$ cat config.mk
export PLATFORM = ihp-sg13g2
export DESIGN_NAME = register_bank_sweep
export DESIGN_NICKNAME = d
export VERILOG_FILES = /design/src/rtl/register_bank_sweep_pkg.sv /design/src/rtl/register_bank_sweep_ctrl.sv /design/src/rtl/register_bank_sweep.sv
export SDC_FILE = /design/constraint.sdc
export NUM_CORES = 1
export LEC_CHECK = 0
export BUFFER_PORTS_ARGS = -buffer_cell sg13g2_buf_1
export CAP_MARGIN = 0
export CORE_ASPECT_RATIO = 1.5
export CORE_MARGIN = 20
export CORE_UTILIZATION = 55
export DETAILED_ROUTE_END_ITERATION = 8
export PLACE_DENSITY = 0.78
export SKIP_CTS_REPAIR_TIMING = 1
export SLEW_MARGIN = 20
export SYNTH_ARGS = -nofsm -noshare
export SYNTH_HDL_FRONTEND = slang
export SYNTH_SLANG_ARGS = --single-unit
$ cat constraint.sdc
create_clock -name Clock -period 3.4 [get_ports Clock]
set_input_delay 0.68 -clock Clock [delete_from_list [all_inputs] [get_ports Clock]]
set_output_delay 0.68 -clock Clock [all_outputs]
set_load 0.005 [all_outputs]
$ cat src/rtl/register_bank_sweep_pkg.sv
// Shared definitions for the register bank: sweep FSM encoding and fill words.
package register_bank_sweep_pkg;

    typedef enum logic {
        IDLE  = 1'b0,
        SWEEP = 1'b1
    } state_e;

    localparam int MAX_BITS = 32;

    // Sliced down to NrOfBits by the users.
    localparam logic [MAX_BITS-1:0] FILL_ZEROS = '0;
    localparam logic [MAX_BITS-1:0] FILL_ONES  = '1;

endpackage

$ cat src/rtl/register_bank_sweep_ctrl.sv
// Sweep controller: walks ptr 0..Depth-1 writing the latched fill word, one entry per en edge.
// Busy is registered; start is a combinational strobe on the accepting edge; no backpressure.
module register_bank_sweep_ctrl
    import register_bank_sweep_pkg::*;
#(
    parameter int NrOfBits = 8,
    parameter int Depth    = 16,
    parameter int AddrBits = $clog2(Depth)
) (
    input  logic                clk_i,
    input  logic                rst_i,
    input  logic                en_i,
    input  logic                clr_req_i,
    input  logic                pre_req_i,
    output logic                start_o,
    output logic                busy_o,
    output logic                sweep_we_o,
    output logic [AddrBits-1:0] sweep_addr_o,
    output logic [NrOfBits-1:0] sweep_data_o
);

    localparam logic [AddrBits-1:0] LAST = AddrBits'(Depth - 1);

    state_e              state_q, state_d;
    logic [AddrBits-1:0] ptr_q, ptr_d;
    logic [NrOfBits-1:0] fill_q, fill_d;

    always_ff @(posedge clk_i or posedge rst_i) begin
        if (rst_i) begin
            state_q <= IDLE;
            ptr_q   <= '0;
            fill_q  <= '0;
        end else begin
            state_q <= state_d;
            ptr_q   <= ptr_d;
            fill_q  <= fill_d;
        end
    end

    always_comb begin
        state_d    = state_q;
        ptr_d      = ptr_q;
        fill_d     = fill_q;
        start_o    = 1'b0;
        sweep_we_o = 1'b0;
        case (state_q)
            IDLE: begin
                if (en_i && (clr_req_i || pre_req_i)) begin
                    start_o = 1'b1;
                    // Clear takes precedence when both requests arrive together.
                    fill_d  = clr_req_i ? FILL_ZEROS[NrOfBits-1:0] : FILL_ONES[NrOfBits-1:0];
                    ptr_d   = '0;
                    state_d = SWEEP;
                end
            end
            SWEEP: begin
                if (en_i) begin
                    sweep_we_o = 1'b1;
                    if (ptr_q == LAST) begin
                        state_d = IDLE;
                    end else begin
                        ptr_d = ptr_q + AddrBits'(1);
                    end
                end
            end
            default: state_d = IDLE;
        endcase
    end

    assign busy_o       = (state_q == SWEEP);
    assign sweep_addr_o = ptr_q;
    assign sweep_data_o = fill_q;

endmodule

$ cat src/rtl/register_bank_sweep.sv
// Depth x NrOfBits register bank, one write port, 1-clock registered read, sweep clear/preset.
// Reads/writes are dropped while Busy or on a sweep-start edge; cs only gates the outputs.
module register_bank_sweep
    import register_bank_sweep_pkg::*;
#(
    parameter  int NrOfBits = 8,
    parameter  int Depth    = 16,
    localparam int AddrBits = $clog2(Depth)
) (
    input  logic                Clock,
    input  logic                Reset,
    input  logic                ClockEnable,
    input  logic                Tick,
    input  logic                cs,
    input  logic                WrEn,
    input  logic [AddrBits-1:0] WrAddr,
    input  logic [NrOfBits-1:0] WrData,
    input  logic                RdEn,
    input  logic [AddrBits-1:0] RdAddr,
    output logic [NrOfBits-1:0] RdData,
    output logic                RdValid,
    input  logic                ClrReq,
    input  logic                PreReq,
    output logic                Busy
);

    localparam logic [AddrBits:0] DEPTH_W = (AddrBits + 1)'(Depth);

    logic                en;
    logic                start;
    logic                busy;
    logic                sweep_we;
    logic [AddrBits-1:0] sweep_addr;
    logic [NrOfBits-1:0] sweep_data;
    logic                wr_in_range, rd_in_range;
    logic                user_we, rd_fire;
    logic [NrOfBits-1:0] rd_word;

    logic [NrOfBits-1:0] mem_q [Depth];
    logic [NrOfBits-1:0] rd_data_q;
    logic                rd_valid_q;

    assign en = ClockEnable & Tick;

    register_bank_sweep_ctrl #(
        .NrOfBits (NrOfBits),
        .Depth    (Depth),
        .AddrBits (AddrBits)
    ) u_ctrl (
        .clk_i        (Clock),
        .rst_i        (Reset),
        .en_i         (en),
        .clr_req_i    (ClrReq),
        .pre_req_i    (PreReq),
        .start_o      (start),
        .busy_o       (busy),
        .sweep_we_o   (sweep_we),
        .sweep_addr_o (sweep_addr),
        .sweep_data_o (sweep_data)
    );

    assign wr_in_range = ({1'b0, WrAddr} < DEPTH_W);
    assign rd_in_range = ({1'b0, RdAddr} < DEPTH_W);
    assign user_we     = en & WrEn & wr_in_range & ~busy & ~start;
    assign rd_fire     = en & RdEn & ~busy & ~start;
    assign rd_word     = rd_in_range ? mem_q[RdAddr] : '0;

    always_ff @(posedge Clock or posedge Reset) begin
        if (Reset) begin
            for (int i = 0; i < Depth; i++) begin
                mem_q[i] <= '0;
            end
        end else if (sweep_we) begin
            mem_q[sweep_addr] <= sweep_data;
        end else if (user_we) begin
            mem_q[WrAddr] <= WrData;
        end
    end

    // Valid is re-evaluated every clock so it is a single-cycle pulse even with Tick low.
    always_ff @(posedge Clock or posedge Reset) begin
        if (Reset) begin
            rd_data_q  <= '0;
            rd_valid_q <= 1'b0;
        end else begin
            rd_valid_q <= rd_fire;
            if (rd_fire) begin
                rd_data_q <= rd_word;
            end
        end
    end

    assign RdData  = cs ? '0 : rd_data_q;
    assign RdValid = ~cs & rd_valid_q;
    assign Busy    = busy;

endmodule
; After elaboration in Yosys (flattened, before gate mapping)
; Cells that the tools add are included.
[classes]
n_eq_ne = 4
muxes = 24
bitwise = 14
order_cmp = 5
n_addsub = 1
n_reduce_logical = 7
[op_table]
columns = operator, n
row1 = bitwise mux 128 bit, 2
row2 = two-way mux 128 bit, 2
row3 = demux 8 bit (select 4 bit), 2
row4 = two-way mux 8 bit, 6
row5 = binary-select mux 8 bit (select 4 bit), 1
row6 = greater-or-equal comparator 5 bit (second input constant), 3
row7 = inverter 4 -> 5 bit, 3
row8 = two-way mux 4 bit, 3
row9 = < comparator 5 x 1 -> 1 bit (second input constant), 2
row10 = AND 1 bit, 8
row11 = case mux 4 bit (2 select lines), 1
row12 = two-way mux 1 bit, 6
row13 = adder 4 x 1 -> 4 bit (second input constant), 1
row14 = == test 4 bit (second input constant), 1
row15 = inequality test 2 bit (second input constant), 2
row16 = logical AND 1 bit, 3
row17 = inverter 1 bit, 3
row18 = AND reduction 3 bit, 1
row19 = inequality test 2 x 1 -> 1 bit (second input constant), 1
row20 = case mux 1 bit (2 select lines), 1
row21 = AND reduction 2 bit, 1
row22 = nonzero test 2 bit, 1
row23 = logical OR 1 bit, 1
[totals]
reg_bits = 150
wordCells = 76

; Longest topological paths before layout
; Gate-level depths: netlist (run 1).
[depth]
word_depth = 8
depth_mapped = 9
ltp_nobuf = 5

; By module
; A second synthesis (run 1) with hierarchy kept.
[hier_totals]
cells_unflattened = 822
area_unflattened_um2 = 15772.2
[modules_own_cells]
columns = module, seq_area_each_um2, area_each_um2, cells_each, n_inst
row1 = register_bank_sweep, 6711.5, 15162.6, 785, 1
row2 = register_bank_sweep_ctrl, 293.9, 609.5, 37, 1

; Least setup slack after synthesis (run 1)
; Ideal clock, no wire load.
[synth_timing]
path_kind = input -> register
from = in WrAddr[1]
to = reg mem_q[13] in the netlist's numbering
path_slack_ps = 1786
setup_time_ps = 122
cell_stages = 7
arrival_time_ps = 1492
path_cell_list = buf_4 > nor2b_1 > nand3_1 > buf_4 > o21ai_1 > buf_8 > mux2_1
[synth_between]
elab_chain_cells = 8
elab_cells_between_ends = 9
cone_classes = order compare: 2 / mux: 5 / bitwise: 1 / reduce/logical: 1
[synth_lines]
columns = item, line_no
row1 = start: declaration, register_bank_sweep.sv:16  ; input logic [AddrBits-1:0] WrAddr,
row2 = inverter 4 -> 5 bit (not written as such) (*), register_bank_sweep.sv:76  ; mem_q[WrAddr] <= WrData;
row3 = greater-or-equal comparator 5 bit (not written as such) / < comparator 5 x 1 -> 1 bit (equally long branches), register_bank_sweep.sv:76
row4 = logical AND 1 bit (not written as such), register_bank_sweep.sv:76
row5 = two-way mux 8 bit (not written as such), register_bank_sweep.sv:76
row6 = demux 8 bit (select 4 bit) (*), register_bank_sweep.sv:76
row7 = bitwise mux 128 bit (*), register_bank_sweep.sv:76
row8 = two-way mux 128 bit (*), register_bank_sweep.sv:75  ; end else if (user_we) begin
row9 = two-way mux 128 bit (*), register_bank_sweep.sv:73  ; end else if (sweep_we) begin
row10 = end signal: indexed assignment, register_bank_sweep.sv:74  ; mem_q[sweep_addr] <= sweep_data;
row11 = end signal: indexed assignment, register_bank_sweep.sv:76
row12 = end: declaration, register_bank_sweep.sv:39  ; logic [NrOfBits-1:0] mem_q [Depth];
; Mark *: on every way between the ends. The rest lies on a longest branch, timed or not. The select of a mux whose other input is x is not followed.
; A chain may end at the register's enable or synchronous reset.

; Worst setup path in the final report (run 1)
[layout_timing]
from = in Tick
to = reg mem_q[11] in the netlist's numbering
[layout_between]
elab_chain_cells = 7
elab_cells_between_ends = 12
cone_classes = mux: 5 / bitwise: 5 / reduce/logical: 2
[layout_lines]
columns = item, line_no
row1 = start: declaration, register_bank_sweep.sv:13  ; input logic Tick,
row2 = AND 1 bit (*), register_bank_sweep.sv:43  ; assign en = ClockEnable & Tick;
row3 = logical AND 1 bit, register_bank_sweep_ctrl.sv:48  ; if (en_i && (clr_req_i || pre_req_i)) begin
row4 = two-way mux 1 bit, register_bank_sweep_ctrl.sv:48
row5 = two-way mux 1 bit, register_bank_sweep_ctrl.sv:46  ; case (state_q)
row6 = inverter 1 bit, register_bank_sweep.sv:64  ; assign user_we = en & WrEn & wr_in_range & ~busy & ~start;
row7 = AND 1 bit, register_bank_sweep.sv:64
row8 = nonzero test 2 bit (no line), --
; Mark *: on every way between the ends. The rest lies on a longest branch, timed or not.

==> flow_metrics.env, run 1 <==
export IMPL_path_cells="buf_1 > and2_1 > nand4_1 > buf_1 > o21ai_1 > mux2_1"
export IMPL_cts_path_max_buffers=3
export IMPL_insertion_delay_ns=0.37
export IMPL_worstPathArrival_ns=2.13
export IMPL_cap_viol_max_count=0
export IMPL_final_hold_violation_count=0
export IMPL_drt_iter0_drc=708
export IMPL_fin_cells=848
export IMPL_root_buffer="buf_8"
export IMPL_remaining_drc_errors=0
export IMPL_cp_end_kind="flop"
export IMPL_cp_start_kind="input port"
export IMPL_setup_tns_ns=0
export IMPL_grt_max_degree=17
export IMPL_hold_path_class="flop to flop"
export IMPL_synth_compound_area_frac=0.1467
export IMPL_required_ns=3.64
export IMPL_synth_comb_area_leader="compound AO/OA/AOI/OAI gates"
export IMPL_yosysTopAreaCellShare=0.4933
export IMPL_fin_crit_ns=1.882
export IMPL_finalSetupViolCount=0
export IMPL_violations="max-fanout violations"
export IMPL_drv_fanout=1
export IMPL_synth_seq_cells=143
export IMPL_synth_mux_area_fraction=0.1421
export IMPL_max_slew_margin_rel=0.7500
export IMPL_worstMarginPinSlew_ns=0.6269
export IMPL_place_gp_congestion=0.5320
export IMPL_antenna_cells=0
export IMPL_drt_pass1_iter_count=5
export IMPL_port_buffers=34
export IMPL_io_pins=35
export IMPL_setup_slack_ns=1.518
export IMPL_syn2layout_area_growth_pct=9.710
export IMPL_n_fill_cell=1224
export IMPL_final_nets=860
export IMPL_grt_pass1_wl_um=46930
export IMPL_pwr_density_cell_nw_per_um2=370.8
export IMPL_cp_max_fo=8
export IMPL_ir_drop_uv=3731
export IMPL_finalWirelength_um=31360
export IMPL_crit_slowest_cell="o21ai_1"
export IMPL_ys_warn_count=1
export IMPL_grt_total_usage=0.1060
export IMPL_cts_made_buffers=49
export IMPL_synthSimpleGateAreaFrac=0.1313
export IMPL_n_tap_cell=0
export IMPL_slew_violations=0
export IMPL_synth_avg_cell_area_sq_um=18.56
export IMPL_outcome="finished, violations left"
export IMPL_pre_cts_ws_ns=1.171
export IMPL_cts_tree="built"
export IMPL_max_stage_delay_ns=0.47
export IMPL_initial_core_util=0.5622
export IMPL_grt_overflow=0
export IMPL_grt_pass1_vias=6279
export IMPL_ys_flop_type="dfrbpq_1"
export IMPL_clk_pin_slew_ns=0.02
export IMPL_metal2_length_um=15650
export IMPL_fin_worst_skew_ns=0.005112
export IMPL_wl_per_cell_um=36.98
export IMPL_fmax_mhz=531.4
export IMPL_highest_layer="Metal5"
export IMPL_whs_ns=0.2790
export IMPL_synth_most_common_cell="dfrbpq_1"
export IMPL_wl_metal3_um=11800
export IMPL_hpwl_um=23890
export IMPL_rsz0062_at_grt="no"
export IMPL_syn_area_sq_um=14200
export IMPL_synth_common_cells="143 x dfrbpq_1, 102 x o21ai_1, 65 x nand2_1"
export IMPL_crit_type="input port to flop"
export IMPL_fin_crit_sh=0.5535
export IMPL_antenna_found_initial=0
export IMPL_synth_area_top_cells="dfrbpq_1 49%, mux4_1 8.6%, o21ai_1 6.5%"
export IMPL_die_area_sq_um=40540
export IMPL_dp_cells=784
export IMPL_rows=51
export IMPL_wl_metal4_um=3839
export IMPL_drive_gt1_frac=0.1002
export IMPL_rr_worst_depth=6
export IMPL_cts_sinks=143
export IMPL_core_area_sq_um=25260
export IMPL_dieWidth_um=171.2
export IMPL_synth_fp_nets=790
export IMPL_p_leak_nw=715.5
export IMPL_drt_vias_per_instance=7.868
export IMPL_via_count=6672
export IMPL_final_core_util=0.6167
export IMPL_synth_cell_types=30
export IMPL_synth_xor_area_frac=0
export IMPL_crit_top_cell="buf_1"
export IMPL_synth_seq_area_share=0.4933
export IMPL_min_path_cells=2
export IMPL_htreeDepth=5
export IMPL_dieHeight_um=236.8
export IMPL_synth_largest_area_cell="dfrbpq_1"
export IMPL_synth_cells=765
export IMPL_ant_nets=0
[path summary, 6_finish.rpt]
path | from | end | slack [ns]
min in group asynchronous | Reset | mem_q[38] | 0.72
max in group asynchronous | Reset | mem_q[69] | 1.82
min reg2reg | rd_data_q[5] | rd_data_q[5] | 0.28
min | rd_data_q[5] | rd_data_q[5] | 0.28
max reg2reg | u_ctrl.busy_o | mem_q[77] | 1.74
max | Tick | mem_q[11] | 1.52
[sequential cells by signal (all words and copies together) (netlist names)]
register / flops
mem_q: 128
rd_data_q: 8
u_ctrl.sweep_addr_o: 4
rd_valid_q: 1
u_ctrl.busy_o: 1
u_ctrl.sweep_data_o: 1
[report_power, final]
part	total (mW)	internal, mW	switching [mW]
registers	3.01	2.82	0.193
logic	0.749	0.329	0.420
clock network	2.02	1.41	0.610
total	5.78	4.55	1.22
[cell usage in the layout (no fill, tap or decap), drive strengths merged, types with 31 or more instances in the layout]
master  count
buf       148
a21oi      44
nand2      78
o21ai     102
nand3      45
dfrbpq    143
a221oi     31
inv        69
mux4       32
mux2       44
[routing by layer]
metal,track usage,vias up
Metal5,0,-
Metal2,0.2847,3244
Metal3,0.1371,404
Metal4,0.02172,6
Metal1,-,3018
[worst max-delay path: cells and delay by family]
kind / cells / cell delay (ns)
simple gates: 2 / 0.41
compound gates: 1 / 0.47
buf+inv: 2 / 0.31
mux: 1 / 0.26
[area by class of cell]
cell class,count,area (sq um),share of cell area
Inverter,54,301.2,0.01933
Timing Repair Buffer,99,720.3,0.04623
Multi-Input combinational cell,488,5968,0.3830
Clock inverter,15,81.65,0.005240
Sequential cell,143,7005,0.4496
Clock buffer,49,1504,0.09654
[cells by family after synthesis]
logic type | after synthesis
and+or+nand+nor | 209
muxes | 76
AOI/OAI and AO/OA | 203
DFF | 143
buffers and inverters | 134
[per-stage QoR]
stage / power [mW] / instance area (sq um)
finish: 5.777 / 15580
global placement: 3.716 / 13990
floorplan: 3.553 / 14200
global route: 5.948 / 15580
detailed placement: 3.753 / 13990
CTS: 5.762 / 15580
Power figures use the tool's default switching activity.
==> run 2, diff against run 1 <==
--- a/config.mk
+++ b/config.mk
@@ -9,9 +9,9 @@
 export CAP_MARGIN = 0
 export CORE_ASPECT_RATIO = 1.5
 export CORE_MARGIN = 20
-export CORE_UTILIZATION = 55
+export CORE_UTILIZATION = 61
 export DETAILED_ROUTE_END_ITERATION = 8
-export PLACE_DENSITY = 0.78
+export PLACE_DENSITY = 0.82
 export SKIP_CTS_REPAIR_TIMING = 1
 export SLEW_MARGIN = 20
 export SYNTH_ARGS = -nofsm -noshare
==> constraint.sdc (replaced) <==
create_clock -name Clock -period 1.86 [get_ports Clock]
set_input_delay 0.372 -clock Clock [delete_from_list [all_inputs] [get_ports Clock]]
set_output_delay 0.372 -clock Clock [all_outputs]
set_load 0.005 [all_outputs]
==> run 2 against run 1 <==
Effect of this change: the run still ends with max-fanout violations unresolved; non-clock buffer count up 23; clock-buffer cell count unchanged; sequential power up 82%; global-route usage up 1.1 points; die area down 7.9%; via count up 2.5%; routed wire length up 1.9%; combinational power up 86%; core utilization up 8.7 points; sequential share of layout area down 0.81 points; critical endpoint is now mem_q[80]; largest cell class unchanged.
==> flow_metrics.env, run 2 (synthesis results as in run 1) <==
export IMPL_drt_vias_per_instance=7.851
export IMPL_cts_sinks=143
export IMPL_hpwl_um=23200
export IMPL_finalSetupViolCount=0
export IMPL_crit_type="flop to flop"
export IMPL_grt_max_degree=17
export IMPL_n_tap_cell=0
export IMPL_hold_path_class="input port to flop"
export IMPL_outcome="finished, violations left"
export IMPL_io_pins=35
export IMPL_pwr_density_cell_nw_per_um2=666.7
export IMPL_final_nets=883
export IMPL_grt_pass1_wl_um=48190
export IMPL_ir_drop_uv=12340
export IMPL_grt_total_usage=0.1166
export IMPL_fin_worst_skew_ns=0.01035
export IMPL_fin_crit_ns=1.592
export IMPL_cts_tree="built"
export IMPL_cap_viol_max_count=0
export IMPL_required_ns=2.08
export IMPL_antenna_found_initial=0
export IMPL_wl_per_cell_um=36.69
export IMPL_root_buffer="buf_8"
export IMPL_remaining_drc_errors=0
export IMPL_grt_overflow=0
export IMPL_drive_gt1_frac=0.1114
export IMPL_fmax_mhz=628.2
export IMPL_grt_pass1_vias=6402
export IMPL_r2r_slack_ns=0.27
export IMPL_via_count=6838
export IMPL_final_core_util=0.7034
export IMPL_core_area_sq_um=22560
export IMPL_syn2layout_area_growth_pct=11.73
export IMPL_final_cell_mix="143 x dfrbpq_1, 110 x buf_1, 102 x o21ai_1"
export IMPL_p_leak_nw=543.8
export IMPL_drt_pass1_iter_count=5
export IMPL_largest_register="mem_q"
export IMPL_finalWirelength_um=31960
export IMPL_place_gp_congestion=0.5267
export IMPL_cp_max_fo=8
export IMPL_clk_pin_slew_ns=0.02
export IMPL_drv_fanout=1
export IMPL_setup_tns_ns=0
export IMPL_rows=48
export IMPL_drt_iter0_drc=744
export IMPL_worstPathArrival_ns=1.81
export IMPL_port_buffers=34
export IMPL_cp_end_kind="flop"
export IMPL_dieHeight_um=226.9
export IMPL_violations="max-fanout violations"
export IMPL_worstMarginPinSlew_ns=0.5977
export IMPL_final_hold_violation_count=0
export IMPL_dieWidth_um=164.6
export IMPL_rsz0062_at_grt="no"
export IMPL_slew_violations=0
export IMPL_dp_cells=807
export IMPL_multi_input_area_sq_um=5968
export IMPL_cp_start_kind="flop"
export IMPL_antenna_cells=0
export IMPL_max_slew_margin_rel=0.7616
export IMPL_fin_cells=871
export IMPL_ant_nets=0
export IMPL_initial_core_util=0.6296
export IMPL_n_fill_cell=947
export IMPL_cts_made_buffers=49
export IMPL_fin_crit_sh=0.8559
export IMPL_cts_path_max_buffers=3
export IMPL_largest_reg_flops=128
export IMPL_die_area_sq_um=37340
export IMPL_htreeDepth=5
export IMPL_regArea_sq_um=7005
export IMPL_insertion_delay_ns=0.37
export IMPL_final_common_cell="dfrbpq_1"
-- run 2: changes by cell type in the layout (fill, tap and decap cells not counted), sizes merged --
cell,delta
buf,+23
-- run 2: cell type report --
class | instances | area share
Clock buffer | 49 | 0.09480
Clock inverter | 15 | 0.005146
Inverter | 54 | 0.01910
Multi-Input combinational cell | 488 | 0.3761
Sequential cell | 143 | 0.4415
Timing Repair Buffer | 122 | 0.06335
-- run 2: final timing paths --
path,end,start,depth (start not counted)
max in group asynchronous,mem_q[126],Reset,4
worst max register to register,mem_q[80],u_ctrl.busy_o,5
worst min register to register,rd_data_q[2],rd_data_q[2],2
worst min-delay path,u_ctrl.sweep_data_o[6],ClrReq,2
min in group asynchronous,mem_q[113],Reset,2
worst max-delay path,mem_q[80],u_ctrl.busy_o,5
-- run 2: routing by layer --
layer,GRT usage,wire [um]
Metal5,0,0
Metal4,0.008490,3032
Metal3,0.1654,12940
Metal2,0.3075,15980
-- run 2: through the flow --
| stage | cell area [sq um] | setup slack [ns] | power (mW) | hold WS (ns) |
|---|---|---|---|---|
| floorplan | 14200 | 0.03428 | 6.476 | 0.2605 |
| global placement | 14270 | 0.1055 | 6.761 | 0.2697 |
| detailed placement | 14280 | 0.03933 | 6.844 | 0.2805 |
| CTS | 15870 | 0.2991 | 10.52 | 0.1556 |
| global route | 15870 | 0.1587 | 10.88 | 0.1562 |
| finish | 15870 | 0.2681 | 10.58 | 0.1661 |
-- run 2: critical path, stage by stage, from the launching register on --
cell	delay, ns
dfrbpq_1	0.28
nand4_1	0.31
nor2_2	0.24
nand2_2	0.12
o21ai_1	0.35
a22oi_1	0.14
-- run 2: power by group --
group	switching (mW)	internal, mW
registers	0.330	5.15
logic	0.771	0.622
clock network	1.13	2.57
==> run 3, diff against run 2 <==
--- a/config.mk
+++ b/config.mk
@@ -7,11 +7,13 @@
 export LEC_CHECK = 0
 export BUFFER_PORTS_ARGS = -buffer_cell sg13g2_buf_1
 export CAP_MARGIN = 0
+export CELL_PAD_IN_SITES_DETAIL_PLACEMENT = 0
+export CELL_PAD_IN_SITES_GLOBAL_PLACEMENT = 1
 export CORE_ASPECT_RATIO = 1.5
 export CORE_MARGIN = 20
-export CORE_UTILIZATION = 61
+export CORE_UTILIZATION = 51
 export DETAILED_ROUTE_END_ITERATION = 8
-export PLACE_DENSITY = 0.82
+export PLACE_DENSITY_LB_ADDON = 0.1
 export SKIP_CTS_REPAIR_TIMING = 1
 export SLEW_MARGIN = 20
 export SYNTH_ARGS = -nofsm -noshare
==> run 3 against run 2 <==
Effect of this change: the flow still finishes with violations (max-fanout violations); core utilization fell by 12 points; worst hold slack worse by 0.00095 ns; register-to-register slack got worse by 0.05 ns; sequential power hardly changed; first-iteration DRC count shrank 28%; global-route usage is 1.2 points lower; flip-flop and latch count did not move; critical endpoint is now mem_q[18]; largest cell class unchanged; highest routed layer unchanged.
==> flow_metrics.env, run 3 (synthesis results as in run 1) <==
export IMPL_outcome="finished, violations left"
export IMPL_violations="max-fanout violations"
export IMPL_largest_reg_flops=128
export IMPL_fin_crit_ns=1.637
export IMPL_max_stage_delay_ns=0.31
export IMPL_dieHeight_um=244.4
export IMPL_cts_path_max_buffers=3
export IMPL_ir_drop_uv=8712
export IMPL_antenna_cells=0
export IMPL_remaining_drc_errors=0
export IMPL_path_buf_inv=1
export IMPL_core_area_sq_um=27210
export IMPL_slew_violations=0
export IMPL_grt_total_usage=0.1048
export IMPL_htreeDepth=5
export IMPL_final_core_util=0.5804
export IMPL_wl_metal4_um=1654
export IMPL_metal2_length_um=17240
export IMPL_final_cell_mix="143 x dfrbpq_1, 114 x buf_1, 102 x o21ai_1"
export IMPL_fin_worst_skew_ns=0.01419
export IMPL_clk_pin_slew_ns=0.03
export IMPL_r2r_slack_ns=0.22
export IMPL_p_leak_nw=809.5
export IMPL_worstHoldStart="ClrReq"
export IMPL_grt_max_degree=17
export IMPL_placed_area_sq_um=14210
export IMPL_final_hold_violation_count=0
export IMPL_final_cell_area_sq_um=15800
export IMPL_cp_start_kind="flop"
export IMPL_hold_path_class="input port to flop"
export IMPL_fin_cells=873
export IMPL_dieWidth_um=176.3
export IMPL_drv_fanout=1
export IMPL_cp_end_kind="flop"
export IMPL_largest_register="mem_q"
export IMPL_wl_metal3_um=14130
export IMPL_n_tap_cell=0
export IMPL_whs_endpoint="u_ctrl.sweep_data_o[6]"
export IMPL_drt_vias_per_instance=7.357
export IMPL_pre_cts_ws_ns=0.09819
export IMPL_setup_slack_ns=0.2229
export IMPL_rows=53
export IMPL_cts_sinks=143
export IMPL_final_nets=885
export IMPL_cts_tree="built"
export IMPL_place_gp_congestion=0.5088
export IMPL_pwr_density_cell_nw_per_um2=669.8
export IMPL_grt_overflow=0
export IMPL_via_count=6423
export IMPL_n_fill_cell=1442
export IMPL_dp_cells=809
export IMPL_drt_pass1_iter_count=4
export IMPL_final_common_cell="dfrbpq_1"
export IMPL_io_pins=35
export IMPL_die_area_sq_um=43070
export IMPL_required_ns=2.10
export IMPL_finalWirelength_um=33020
export IMPL_fmax_mhz=610.8
export IMPL_ant_nets=0
export IMPL_grt_pass1_wl_um=48870
export IMPL_cap_viol_max_count=0
export IMPL_p_total_mw=10.58
export IMPL_worstMarginPinSlew_ns=0.6196
export IMPL_setup_tns_ns=0
export IMPL_cts_made_buffers=49
export IMPL_syn2layout_area_growth_pct=11.23
export IMPL_regToRegStartpoint="u_ctrl.busy_o"
export IMPL_crit_type="flop to flop"
export IMPL_finalSetupViolCount=0
export IMPL_max_slew_margin_rel=0.7529
export IMPL_fin_crit_sh=0.8802
export IMPL_antenna_found_initial=0
export IMPL_wl_per_cell_um=37.83
export IMPL_rsz0062_at_grt="no"
export IMPL_worstPathArrival_ns=1.88
export IMPL_drt_iter0_drc=532
export IMPL_timing_rr_end="mem_q[18]"
export IMPL_regArea_sq_um=7005
export IMPL_cp_max_fo=8
export IMPL_port_buffers=34
export IMPL_initial_core_util=0.5218
export IMPL_critPathTopFamily="simple AND/OR/NAND/NOR gates"
export IMPL_root_buffer="buf_8"
export IMPL_rr_worst_depth=6
export IMPL_multi_input_area_sq_um=5968
export IMPL_grt_pass1_vias=6407
export IMPL_whs_ns=0.1652
export IMPL_hpwl_um=24750
export IMPL_min_path_cells=2
export IMPL_drive_gt1_frac=0.1088
export IMPL_path_cells="nand4_1 > nor2_2 > nand2_1 > o21ai_1 > buf_1 > mux2_1"
export IMPL_insertion_delay_ns=0.38
export IMPL_crit_slowest_cell="nand4_1"
[run 3: cell types whose count changed in the layout (fill, tap and decap cells not counted)]
cell and delta:
buf_1 +4, buf_8 -6, buf_4 +1, buf_2 +3
[run 3: worst register-to-register path, stage delays in order, from the launching register on]
cell and delay [ns]:
dfrbpq_1 0.29, nand4_1 0.31, nor2_2 0.25, nand2_1 0.09
o21ai_1 0.05, buf_1 0.28, mux2_1 0.24
[run 3: cell type report]
cell class | count | share of cell area
Multi-Input combinational cell | 488 | 0.3778
Clock inverter | 15 | 0.005169
Sequential cell | 143 | 0.4435
Inverter | 54 | 0.01918
Timing Repair Buffer | 124 | 0.05915
Clock buffer | 49 | 0.09522
[run 3: metal layers]
| metal | share of wire | global-route usage | vias up |
|---|---|---|---|
| Metal4 | 0.050 | 0.005655 | 0 |
| Metal1 | - | - | 3069 |
| Metal5 | 0 | 0 | - |
| Metal2 | 0.52 | 0.2729 | 3125 |
| Metal3 | 0.43 | 0.1558 | 229 |
[run 3: worst max path at each step]
| stage | start | to | slack (ns) | depth (start not counted) |
|---|---|---|---|---|
| 6_report | u_ctrl.busy_o | mem_q[18] | 0.22 | 6 |
| 5_1_grt | u_ctrl.busy_o | mem_q[18] | 0.10 | 6 |
| 4_1_cts | u_ctrl.busy_o | mem_q[23] | 0.27 | 6 |
| 3_5_place_dp | ClockEnable | mem_q[27] | 0.1 | 6 |
| 3_3_place_gp | Tick | mem_q[25] | 0.12 | 6 |
| 2_1_floorplan | Reset | mem_q[0] | 0.03 | 1 |
[run 3: report_power, final]
| group | total, mW | switching (mW) | internal, mW |
|---|---|---|---|
| Sequential | 5.48 | 0.326 | 5.15 |
| Combinational | 1.38 | 0.772 | 0.613 |
| Clock | 3.72 | 1.14 | 2.57 |
